<file path="config.mk">
export PLATFORM = asap7
export DESIGN_NAME = uart_tx
export DESIGN_NICKNAME = d
export VERILOG_FILES = /design/src/rtl/uart_pkg.sv /design/src/rtl/uart_baud_gen.sv /design/src/rtl/uart_tx.sv
export SDC_FILE = /design/constraint.sdc
export NUM_CORES = 1
export LEC_CHECK = 0
export BUFFER_PORTS_ARGS = -buffer_cell BUFx2_ASAP7_75t_R
export CAP_MARGIN = 20
export CORE_ASPECT_RATIO = 0.8
export CORE_MARGIN = 3
export CORE_UTILIZATION = 40
export CORNER = TC
export DETAILED_ROUTE_END_ITERATION = 16
export GPL_ROUTABILITY_DRIVEN = 0
export SLEW_MARGIN = 20
export SYNTH_ARGS = -nofsm -noshare
export SYNTH_HDL_FRONTEND = slang
export SYNTH_SLANG_ARGS = --single-unit
</file>
<file path="constraint.sdc">
# times in ps, capacitances in fF
create_clock -name CLK -period 530 [get_ports CLK]
set_input_delay 53 -clock CLK [delete_from_list [all_inputs] [get_ports CLK]]
set_output_delay 53 -clock CLK [all_outputs]
set_load 1 [all_outputs]
</file>
<file path="src/rtl/uart_pkg.sv">
// Shared UART definitions: FSM state encoding and divider sizing.
// Used by both the transmitter and the receiver.
package uart_pkg;

    typedef enum logic [1:0] {
        IDLE  = 2'd0,
        START = 2'd1,
        DATA  = 2'd2,
        STOP  = 2'd3
    } uart_state_t;

    localparam int DATA_BITS        = 8;
    localparam int BAUD_DIV_DEFAULT = 5208;
    localparam int BAUD_CNT_W       = 16;

endpackage

</file>
<file path="src/rtl/uart_baud_gen.sv">
// Bit-period divider: counts 0..BAUD_DIV-1 while enabled and pulses tick
// on the last count; clr restarts the period so a new frame aligns to it.
module uart_baud_gen
    import uart_pkg::*;
#(
    parameter int BAUD_DIV = BAUD_DIV_DEFAULT
) (
    input  logic CLK,
    input  logic RST_N,
    input  logic clr,
    input  logic en,
    output logic tick
);

    localparam logic [BAUD_CNT_W-1:0] LAST_CNT = BAUD_CNT_W'(BAUD_DIV - 1);

    logic [BAUD_CNT_W-1:0] cnt_reg;

    assign tick = en && (cnt_reg == LAST_CNT);

    always_ff @(posedge CLK or negedge RST_N) begin
        if (!RST_N) begin
            cnt_reg <= '0;
        end else if (clr) begin
            cnt_reg <= '0;
        end else if (en) begin
            cnt_reg <= tick ? '0 : cnt_reg + 1'b1;
        end
    end

endmodule

</file>
<file path="src/rtl/uart_tx.sv">
// 8N1 UART transmitter with a valid/ready byte input and a registered TX line.
module uart_tx
    import uart_pkg::*;
#(
    parameter int BAUD_DIV = BAUD_DIV_DEFAULT
) (
    input  logic       CLK,
    input  logic       RST_N,
    input  logic [7:0] DATA_T,
    input  logic       VALID,
    output logic       READY,
    output logic       TX,
    output logic       BUSY
);

    uart_state_t          state_reg, state_next;
    logic [DATA_BITS-1:0] shift_reg, shift_next;
    logic [2:0]           idx_reg, idx_next;
    logic                 tx_reg, tx_next;
    logic                 accept;
    logic                 tick;

    assign READY  = (state_reg == IDLE);
    assign BUSY   = (state_reg != IDLE);
    assign TX     = tx_reg;
    assign accept = VALID && READY;

    uart_baud_gen #(
        .BAUD_DIV (BAUD_DIV)
    ) u_baud_gen (
        .CLK   (CLK),
        .RST_N (RST_N),
        .clr   (accept),
        .en    (BUSY),
        .tick  (tick)
    );

    always_ff @(posedge CLK or negedge RST_N) begin
        if (!RST_N) begin
            state_reg <= IDLE;
            shift_reg <= '0;
            idx_reg   <= '0;
            tx_reg    <= 1'b1;
        end else begin
            state_reg <= state_next;
            shift_reg <= shift_next;
            idx_reg   <= idx_next;
            tx_reg    <= tx_next;
        end
    end

    // TX is computed one step ahead so the line changes on the same edge as the state.
    always_comb begin
        state_next = state_reg;
        shift_next = shift_reg;
        idx_next   = idx_reg;
        tx_next    = tx_reg;
        case (state_reg)
            IDLE: begin
                tx_next = 1'b1;
                if (accept) begin
                    shift_next = DATA_T;
                    idx_next   = '0;
                    state_next = START;
                    tx_next    = 1'b0;
                end
            end
            START: begin
                if (tick) begin
                    state_next = DATA;
                    tx_next    = shift_reg[0];
                end
            end
            DATA: begin
                if (tick) begin
                    if (idx_reg == 3'(DATA_BITS - 1)) begin
                        state_next = STOP;
                        tx_next    = 1'b1;
                    end else begin
                        shift_next = shift_reg >> 1;
                        idx_next   = idx_reg + 3'd1;
                        tx_next    = shift_reg[1];
                    end
                end
            end
            STOP: begin
                if (tick) begin
                    state_next = IDLE;
                end
            end
            default: begin
                state_next = IDLE;
                tx_next    = 1'b1;
            end
        endcase
    end

endmodule
</file>
==> flow_metrics.env, run 1 <==
export IMPL_status="complete, no violations"
export IMPL_crit_path_start="state_reg[0]"
export IMPL_track_usage=0.03119
export IMPL_cts_sinks=30
export IMPL_post_dp_hpwl_um=379.8
export IMPL_reg2reg_from="state_reg[0]"
export IMPL_port_buffers=13
export IMPL_final_net_count=236
export IMPL_report_power_total_w=0.00009815
export IMPL_worst_endpoint_arrival_ps=395
export IMPL_path_max_fanout=17
export IMPL_grt_start_max_net_pins=31
export IMPL_tightest_slew_ps=136.5
export IMPL_die_w_um=15.00
export IMPL_fin_crit_sh=0.6818
export IMPL_seq_area_frac_synth=0.4389
export IMPL_grt_pass1_wl_um=820
export IMPL_synthSimpleGateAreaFrac=0.2364
export IMPL_fmax_ghz=2.768
export IMPL_period_needed_ps=361.3
export IMPL_drive_above_1_share=0.1991
export IMPL_syn_area_um2=25.91
export IMPL_fin_area_um2=29.82
export IMPL_synth_comb_area_leader="compound AO/OA/AOI/OAI gates"
export IMPL_clk_pin_slew_worst_paths_ps=30
export IMPL_cts_max_level=2
export IMPL_p_per_area_nw_per_um2=3292
export IMPL_core_area_um2=60.51
export IMPL_grt_setup_unrepaired="no"
export IMPL_antenna_cells=0
export IMPL_hold_start="DATA_T[7]"
export IMPL_areaGrowthSynthToFinish_pct=15.08
export IMPL_via_per_inst=6.743
export IMPL_hold_class="primary input to flop"
export IMPL_clockPowerShare=0.494
export IMPL_place_inst=268
export IMPL_cellLeakagePower_nw=22.09
export IMPL_path_cells="NAND2x2, INVx3, OR5x2, OR2x2, OR4x1, OAI21x1"
export IMPL_cts_root_buffer="BUFx2"
export IMPL_cp_slowest_stage_delay_ps=96
export IMPL_synth_top_area_share=0.4389
export IMPL_dpl_cell_area_um2=29.00
export IMPL_worst_slack_ps=168.7
export IMPL_dieArea_um2=197.9
export IMPL_cts_made_buffers=5
export IMPL_required_ps=563
export IMPL_synth_common_cells="DFFASRHQNx1, INVx1, AO21x1"
export IMPL_path_class="flop to flop"
export IMPL_clock_skew_ps=4.811
export IMPL_post_drt_wl_per_cell_um=1.848
export IMPL_yosysUniqueCellTypes=34
export IMPL_power_frac_comb=0.055
export IMPL_setup_tns_ps=0
export IMPL_ys_async_sr_fraction=1.000
export IMPL_drtPass1Iterations=4
export IMPL_final_cells=276
export IMPL_cts_hold_buf=0
export IMPL_synth_flop_cell="DFFASRHQNx1"
export IMPL_rows=25
export IMPL_post_cts_setup_buffers=0
export IMPL_ys_warn_count=1
export IMPL_syn_area_per_cell_um2=0.1424
export IMPL_hold_viol=0
export IMPL_power_switching_w=0.00002673
export IMPL_post_cts_resized=0
export IMPL_slew_viol_final=0
export IMPL_swShare=0.2723
export IMPL_synth_most_common_cell="DFFASRHQNx1"
export IMPL_wl_um=510
export IMPL_drc=0
export IMPL_vdd_drop_max_v=0.0007581
export IMPL_sequentialPowerShare=0.451
export IMPL_clk_path_buf_depth=2
export IMPL_synth_fa_ha_area_frac=0
export IMPL_internal_power_w=0.00007140
export IMPL_drt_iter0_drc=43
export IMPL_slew_limit_headroom=0.5736
export IMPL_cts_tree="built"
export IMPL_worstSetupEndpointType="flop"
export IMPL_die_y_um=13.20
export IMPL_boundaryPins=14
export IMPL_synthTopCellsByArea="DFFASRHQNx1, AO21x1, INVx1"
export IMPL_largest_reg_flops=16
export IMPL_critPathLaunchType="flop"
export IMPL_synth_xor_area_frac=0.01294
export IMPL_synthCells=182
export IMPL_grt_pass1_vias=1678
export IMPL_final_antenna_net_count=0
export IMPL_globalRouteOverflowTotal=0
export IMPL_max_cap_violations=0
export IMPL_synth_compound_area_frac=0.2392
export IMPL_start_util=0.4282
export IMPL_clock_latency_ps=51
export IMPL_yosys_area_top_type="DFFASRHQNx1"
export IMPL_via_count=1861
export IMPL_pre_cts_slack_ps=172.1
export IMPL_synth_seq_cells=30
export IMPL_setup_viol=0
export IMPL_slowest_stage="DFFASRHQNx1"
through the flow:
stage | util | hold WS (ps)
2_1_floorplan | - | 26.33
3_3_place_gp | 0.4793 | 55.33
3_5_place_dp | 0.4793 | 55.56
4_1_cts | 0.4928 | 18.90
5_1_grt | 0.4928 | 15.57
6_report | 0.4928 | 20.83
worst paths after layout:
path                                     endpoint  slack (ps)  cells after the start
max                        u_baud_gen.cnt_reg[15]         169                      6
min                                  shift_reg[7]          21                      2
max reg2reg                u_baud_gen.cnt_reg[15]         169                      6
min reg2reg                          shift_reg[5]          54                      1
max in group asynchronous                      TX         447                      1
min in group asynchronous              idx_reg[2]          22                      1
placed cells by master (no fill, tap or decap):
cell,instances
AND2x2,6
AND3x1,9
AND4x1,6
AND4x2,1
AND5x1,6
AO21x1,14
AO21x2,1
AO221x1,2
AO22x1,7
AO31x2,1
AO32x1,3
AOI211x1,2
AOI22x1,7
BUFx10,1
BUFx2,19
BUFx8,1
DFFASRHQNx1,30
INVx1,27
INVx3,1
NAND2x1,5
NAND2x2,1
NAND3x1,1
NOR2x1,6
NOR3x1,1
OA211x2,3
OA21x2,3
OAI21x1,9
OR2x2,5
OR3x1,11
OR4x1,3
OR5x1,1
OR5x2,1
TIEHIx1,30
XNOR2x1,1
XNOR2x2,1
cell families after synthesis:
logic type | after synthesis
AND/OR/NAND/NOR | 63
XOR/XNOR | 2
other | 1
flip-flops | 30
buffers and inverters | 34
AO/OA/AOI/OAI | 52
layer usage:
layer  GRT usage  vias up  wire length, um
M1             -      712                -
M2       0.07379     1048              218
M6             0        0                0
M3       0.05063       89              217
M5       0.01097        0               20
M4       0.01809       12               54
M7             0        -                0
power by group through the flow:
stage | Combinational (W) | Clock (W) | Sequential (W)
2_1_floorplan | 0.00000258 | 0 | 0.0000458
3_3_place_gp | 0.00000540 | 0 | 0.0000458
3_5_place_dp | 0.00000545 | 0 | 0.0000458
4_1_cts | 0.00000545 | 0.0000494 | 0.0000442
5_1_grt | 0.00000598 | 0.0000512 | 0.0000442
6_report | 0.00000545 | 0.0000484 | 0.0000443
cell type report:
class	count	area, um^2
sequential	30	11.37
multi-input combinational	117	12.66
clock buffer	8	0.8165
tie	30	1.312
inverter	28	1.254
fill	343	30.69
tap	50	1.458
timing repair buffer	13	0.9477
critical path: cells and delay by family (launching register included):
family / cells / cell delay, ps
AO/OA/AOI/OAI: 1 / 10
buffers and inverters: 1 / 32
AND/OR/NAND/NOR: 4 / 203
flip-flops: 1 / 96
(Power assumes the default switching activity.)
==> inputs of run 2 (changes only) <==
==> constraint.sdc (replaced) <==
# times in ps, capacitances in fF
create_clock -name CLK -period 300 [get_ports CLK]
set_input_delay 30 -clock CLK [delete_from_list [all_inputs] [get_ports CLK]]
set_output_delay 30 -clock CLK [all_outputs]
set_load 1 [all_outputs]
==> flow_metrics.env, run 2 (synthesis results as in run 1) <==
export IMPL_status="complete, no violations"
export IMPL_via_per_inst=6.627
export IMPL_setup_viol=0
export IMPL_cts_made_buffers=5
export IMPL_dieArea_um2=197.9
export IMPL_wl_m2_um=221
export IMPL_timing_hold_ws_ps=10.15
export IMPL_critPathLaunchType="flop"
export IMPL_clk_path_buf_depth=2
export IMPL_track_usage=0.03320
export IMPL_final_core_util=0.5176
export IMPL_path_class="flop to flop"
export IMPL_tightest_slew_ps=136.7
export IMPL_highest_layer="M5"
export IMPL_slew_viol_final=0
export IMPL_drt_iter0_drc=72
export IMPL_drive_above_1_share=0.2653
export IMPL_globalRouteOverflowTotal=0
export IMPL_final_net_count=256
export IMPL_largest_reg_flops=16
export IMPL_crit_path_start="state_reg[0]"
export IMPL_cts_max_level=2
export IMPL_antenna_cells=0
export IMPL_final_cell_mix="DFFASRHQNx1, TIEHIx1, INVx1"
export IMPL_power_frac_comb=0.067
export IMPL_slowest_stage="DFFASRHQNx1"
export IMPL_clock_latency_ps=50
export IMPL_core_area_um2=60.51
export IMPL_post_drt_wl_per_cell_um=1.786
export IMPL_start_util=0.4282
export IMPL_boundaryPins=14
export IMPL_wl_um=527
export IMPL_worst_endpoint_arrival_ps=322
export IMPL_post_dp_hpwl_um=405
export IMPL_worstSetupEndpointType="flop"
export IMPL_hold_class="primary input to flop"
export IMPL_final_cells=295
export IMPL_clockPowerShare=0.410
export IMPL_internal_power_w=0.0001049
export IMPL_reg2reg_from="state_reg[0]"
export IMPL_final_antenna_net_count=0
export IMPL_cts_tree="built"
export IMPL_setup_tns_ps=0
export IMPL_drc=0
export IMPL_die_y_um=13.20
export IMPL_required_ps=334
export IMPL_hold_viol=0
export IMPL_fin_crit_sh=0.9591
export IMPL_cp_slowest_stage_delay_ps=73
export IMPL_dr_wl_m4_um=65
export IMPL_grt_pass1_vias=1773
export IMPL_clock_skew_ps=4.382
export IMPL_clk_pin_slew_worst_paths_ps=28
export IMPL_cts_sinks=30
export IMPL_worst_slack_ps=12.27
export IMPL_wl_m3_um=223
export IMPL_path_cells="NAND2x2, BUFx3, AND5x1, NAND3x1, OR2x2, XNOR2x2"
export IMPL_grt_setup_unrepaired="no"
export IMPL_p_per_area_nw_per_um2=4781
export IMPL_period_needed_ps=287.7
export IMPL_die_w_um=15.00
export IMPL_vdd_drop_max_v=0.001569
export IMPL_sequentialPowerShare=0.523
export IMPL_drtPass1Iterations=4
export IMPL_max_cap_violations=0
export IMPL_hold_start="VALID"
export IMPL_areaGrowthSynthToFinish_pct=20.88
export IMPL_fmax_ghz=3.475
export IMPL_power_switching_w=0.00004480
export IMPL_rows=25
export IMPL_pre_cts_slack_ps=5.515
export IMPL_path_max_fanout=11
export IMPL_via_count=1955
export IMPL_place_inst=284
export IMPL_port_buffers=13
export IMPL_cts_root_buffer="BUFx2"
export IMPL_grt_start_max_net_pins=31
export IMPL_post_cts_resized=0
export IMPL_cellLeakagePower_nw=25.75
export IMPL_swShare=0.2992
export IMPL_slew_limit_headroom=0.5730
export IMPL_grt_pass1_wl_um=865
[run 2: cell types whose count changed in the layout (fill, tap and decap cells not counted)]
cell / change
INVx4: +1
BUFx8: -1
BUFx3: +17
BUFx2: +3
INVx2: +1
BUFx10: -1
INVx3: -1
BUFx6f: +1
INVx1: -1
[run 2: final timing paths]
path / end / slack [ps] / cells after the start
worst min register to register: shift_reg[5] / 54 / 1
worst max register to register: state_reg[1] / 12 / 6
max in group asynchronous: TX / 221 / 2
worst min-delay path: shift_reg[7] / 10 / 2
worst max-delay path: state_reg[1] / 12 / 6
min in group asynchronous: u_baud_gen.cnt_reg[9] / 14 / 2
[run 2: layer usage]
metal,up-vias,track usage
M1,751,-
M5,0,0.01117
M6,0,0
M2,1077,0.08055
M4,18,0.01770
M3,109,0.05375
M7,-,0
[run 2: per-stage QoR]
step,cell area (um^2),power (W)
floorplan,27.21,0.00008549
global placement,30.43,0.00009043
detailed placement,30.43,0.00009049
CTS,31.08,0.0001510
global route,31.32,0.0001552
finish,31.32,0.0001497
[run 2: final cells by class]
class	count	area (um^2)
inverters	28	1.283
multi-input cells	117	12.66
tie cells	30	1.312
fillers	339	29.19
repair buffers	33	2.726
clock buffers	7	0.5103
well taps	50	1.458
flip-flops and latches	30	11.37
[run 2: repair_timing]
action                                  in CTS  in global routing
setup buffers                                0                  2
endpoints found under the setup margin       0                  2
endpoints found under the hold margin        2                  0
hold buffers                                 2                  0
[run 2: worst max-delay path: cells and delay by family (launching register included)]
kind	cells	cell delay, ps
AND/OR/NAND/NOR	4	136
flip-flops	1	73
XOR/XNOR	1	28
buffers and inverters	1	33
[run 2: power groups by stage]
stage                clock, W  combinational, W  sequential, W
floorplan                   0        0.00000455      0.0000809
global placement            0        0.00000949      0.0000809
detailed placement          0        0.00000956      0.0000809
CTS                 0.0000628        0.00000999      0.0000782
global route        0.0000660         0.0000111      0.0000782
finish              0.0000614         0.0000100      0.0000783
==> inputs of run 3 (changes only) <==
--- a/config.mk
+++ b/config.mk
@@ -7,13 +7,18 @@
 export LEC_CHECK = 0
 export BUFFER_PORTS_ARGS = -buffer_cell BUFx2_ASAP7_75t_R
 export CAP_MARGIN = 20
+export CELL_PAD_IN_SITES_DETAIL_PLACEMENT = 0
+export CELL_PAD_IN_SITES_GLOBAL_PLACEMENT = 1
 export CORE_ASPECT_RATIO = 0.8
 export CORE_MARGIN = 3
 export CORE_UTILIZATION = 40
 export CORNER = TC
 export DETAILED_ROUTE_END_ITERATION = 16
 export GPL_ROUTABILITY_DRIVEN = 0
+export PLACE_DENSITY_LB_ADDON = 0.1
 export SLEW_MARGIN = 20
 export SYNTH_ARGS = -nofsm -noshare
 export SYNTH_HDL_FRONTEND = slang
+export SYNTH_HIERARCHICAL = 1
+export SYNTH_MINIMUM_KEEP_SIZE = 0
 export SYNTH_SLANG_ARGS = --single-unit
==> constraint.sdc (replaced) <==
# times in ps, capacitances in fF
create_clock -name CLK -period 315 [get_ports CLK]
set_input_delay 31.5 -clock CLK [delete_from_list [all_inputs] [get_ports CLK]]
set_output_delay 31.5 -clock CLK [all_outputs]
set_load 1 [all_outputs]
==> flow_metrics.env, run 3 <==
export IMPL_period_needed_ps=311.1
export IMPL_nFillCells=358
export IMPL_swShare=0.3561
export IMPL_clock_skew_ps=4.933
export IMPL_core_area_um2=63.69
export IMPL_pre_cts_slack_ps=-7.516
export IMPL_grt_pass1_vias=1870
export IMPL_sequentialPowerShare=0.435
export IMPL_grt_pass1_wl_um=915
export IMPL_worst_slack_ps=3.865
export IMPL_power_switching_w=0.0001112
export IMPL_path_max_fanout=12
export IMPL_drive_above_1_share=0.3242
export IMPL_port_buffers=13
export IMPL_multiInputGateArea_um2=13.34
export IMPL_post_drt_wl_per_cell_um=1.831
export IMPL_clk_pin_slew_worst_paths_ps=29
export IMPL_grt_start_max_net_pins=31
export IMPL_drtPass1Iterations=3
export IMPL_clock_latency_ps=51
export IMPL_cellLeakagePower_nw=23.99
export IMPL_yosys_area_top_type="DFFASRHQNx1"
export IMPL_clockPowerShare=0.193
export IMPL_cp_slowest_stage_delay_ps=75
export IMPL_worst_r2r_path_depth=6
export IMPL_slowest_stage="OR5x2"
export IMPL_hold_class="primary input to asynchronous set/reset pin"
export IMPL_synth_most_common_cell="DFFASRHQNx1"
export IMPL_timing_hold_ws_ps=-0.4401
export IMPL_antenna_cells=0
export IMPL_synth_top_area_share=0.4265
export IMPL_slew_viol_final=0
export IMPL_internal_power_w=0.0002010
export IMPL_boundaryPins=14
export IMPL_tightest_slew_ps=135.7
export IMPL_ys_async_sr_fraction=1.000
export IMPL_wl_um=564
export IMPL_report_power_total_w=0.0003123
export IMPL_slew_limit_headroom=0.5758
export IMPL_fin_crit_sh=0.9877
export IMPL_seq_area_frac_synth=0.4265
export IMPL_globalRouteOverflowTotal=0
export IMPL_synthTopCellsByArea="DFFASRHQNx1, AND3x1, INVx1"
export IMPL_regArea_um2=11.37
export IMPL_synth_common_cells="DFFASRHQNx1, INVx1, AND3x1"
export IMPL_die_y_um=13.30
export IMPL_path_cells="BUFx3, AND3x1, NOR2x2, OR5x2, OA31x2, AOI211x1"
export IMPL_yosysUniqueCellTypes=33
export IMPL_via_per_inst=6.662
export IMPL_violations="negative hold slack"
export IMPL_cts_tree="built"
export IMPL_areaGrowthSynthToFinish_pct=20.72
export IMPL_final_cell_mix="DFFASRHQNx1, TIEHIx1, INVx1"
export IMPL_cts_max_level=2
export IMPL_die_w_um=15.13
export IMPL_syn_area_um2=26.67
export IMPL_critPathLaunchType="flop"
export IMPL_drt_iter0_drc=51
export IMPL_cts_sinks=30
export IMPL_dieArea_um2=201.2
export IMPL_synth_flop_cell="DFFASRHQNx1"
export IMPL_path_class="flop to flop"
export IMPL_cts_root_buffer="BUFx2"
export IMPL_setup_tns_ps=0
export IMPL_vdd_drop_max_v=0.002286
export IMPL_via_count=2052
export IMPL_start_util=0.4187
export IMPL_track_usage=0.03453
export IMPL_cts_made_buffers=5
export IMPL_required_ps=347
export IMPL_worstSetupEndpointType="flop"
export IMPL_synthCells=193
export IMPL_final_core_util=0.5055
export IMPL_hold_viol=2
export IMPL_fmax_ghz=3.214
export IMPL_cts_hold_buf=0
export IMPL_rows=26
export IMPL_worst_endpoint_arrival_ps=343
export IMPL_power_frac_comb=0.372
export IMPL_clk_path_buf_depth=2
export IMPL_final_antenna_net_count=0
export IMPL_setup_viol=0
export IMPL_final_net_count=267
export IMPL_ys_warn_count=33
export IMPL_p_per_area_nw_per_um2=9700
export IMPL_syn_area_per_cell_um2=0.1382
export IMPL_max_cap_violations=0
export IMPL_largest_reg_flops=16
export IMPL_status="finished, violations left"
export IMPL_post_dp_hpwl_um=412
export IMPL_drc=0
export IMPL_grt_setup_unrepaired="yes"
export IMPL_synth_seq_cells=30
[run 3: through the flow]
step / instances / instance area [um^2]
floorplan: 221 / 28.17
global placement: 299 / 31.39
detailed placement: 299 / 31.39
CTS: 307 / 32.03
global route: 308 / 32.19
finish: 308 / 32.19
[run 3: final timing paths]
path / from / to / slack [ps]
setup / recovery: state_reg[1] / u_baud_gen/cnt_reg[14] / 4
hold / removal: RST_N / u_baud_gen/cnt_reg[2] / -0.4
setup reg to reg: state_reg[1] / u_baud_gen/cnt_reg[14] / 4
hold reg to reg: shift_reg[7] / shift_reg[7] / 56
max in group asynchronous: RST_N / TX / 253
min in group CLK: DATA_T[7] / shift_reg[7] / 10
[run 3: cells by family (layout without fill, tap and decap cells)]
logic type                 count (synthesis)  after routing  share of synthesized area
other                                      2             30                   0.003280
and+or+nand+nor                           76             76                     0.2750
DFF                                       30             30                     0.4265
xor gates and xnor gates                   4              4                    0.02460
AOI/OAI and AO/OA                         44             45                     0.1864
adders and majority gates                  1              1                   0.004921
buffers and inverters                     36             70                    0.07928
[run 3: timing repair]
| item | 4_1_cts | 5_1_grt |
|---|---|---|
| setup buffers | 0 | 1 |
| resized for setup | 1 | 2 |
| gates cloned | 1 | 0 |
| endpoints found under the setup margin | 9 | 13 |
| pin swaps | 2 | 9 |
[run 3: cell type report]
class                      count  area share
tie                           30     0.04076
tap                           52     0.04710
timing repair buffer          35     0.08922
sequential                    30      0.3533
inverter                      28     0.03940
clock buffer                   7     0.01585
multi-input combinational    126      0.4144
[run 3: power groups by stage]
stage                     logic [W]  registers [W]  clock network (W)
after floorplan           0.0000789       0.000143                  0
after global placement     0.000113       0.000138                  0
after detailed placement   0.000115       0.000139                  0
after CTS                  0.000116       0.000136          0.0000614
after global routing       0.000122       0.000137          0.0000649
final                      0.000116       0.000136          0.0000602
[run 3: critical path, delay by kind of cell (launching register included)]
kind / cells / cell delay [ps]
AND/OR/NAND/NOR: 3 / 136
flip-flops: 1 / 71
AO/OA/AOI/OAI: 2 / 47
buffers and inverters: 1 / 35
[run 3: layer usage]
layer | routed length (um) | vias up | global-route usage
M4 | 59 | 12 | 0.01500
M7 | 0 | - | 0
M3 | 234 | 125 | 0.05485
M5 | 21 | 0 | 0.01167
M2 | 249 | 1145 | 0.08820
M1 | - | 770 | -
M6 | 0 | 0 | 0
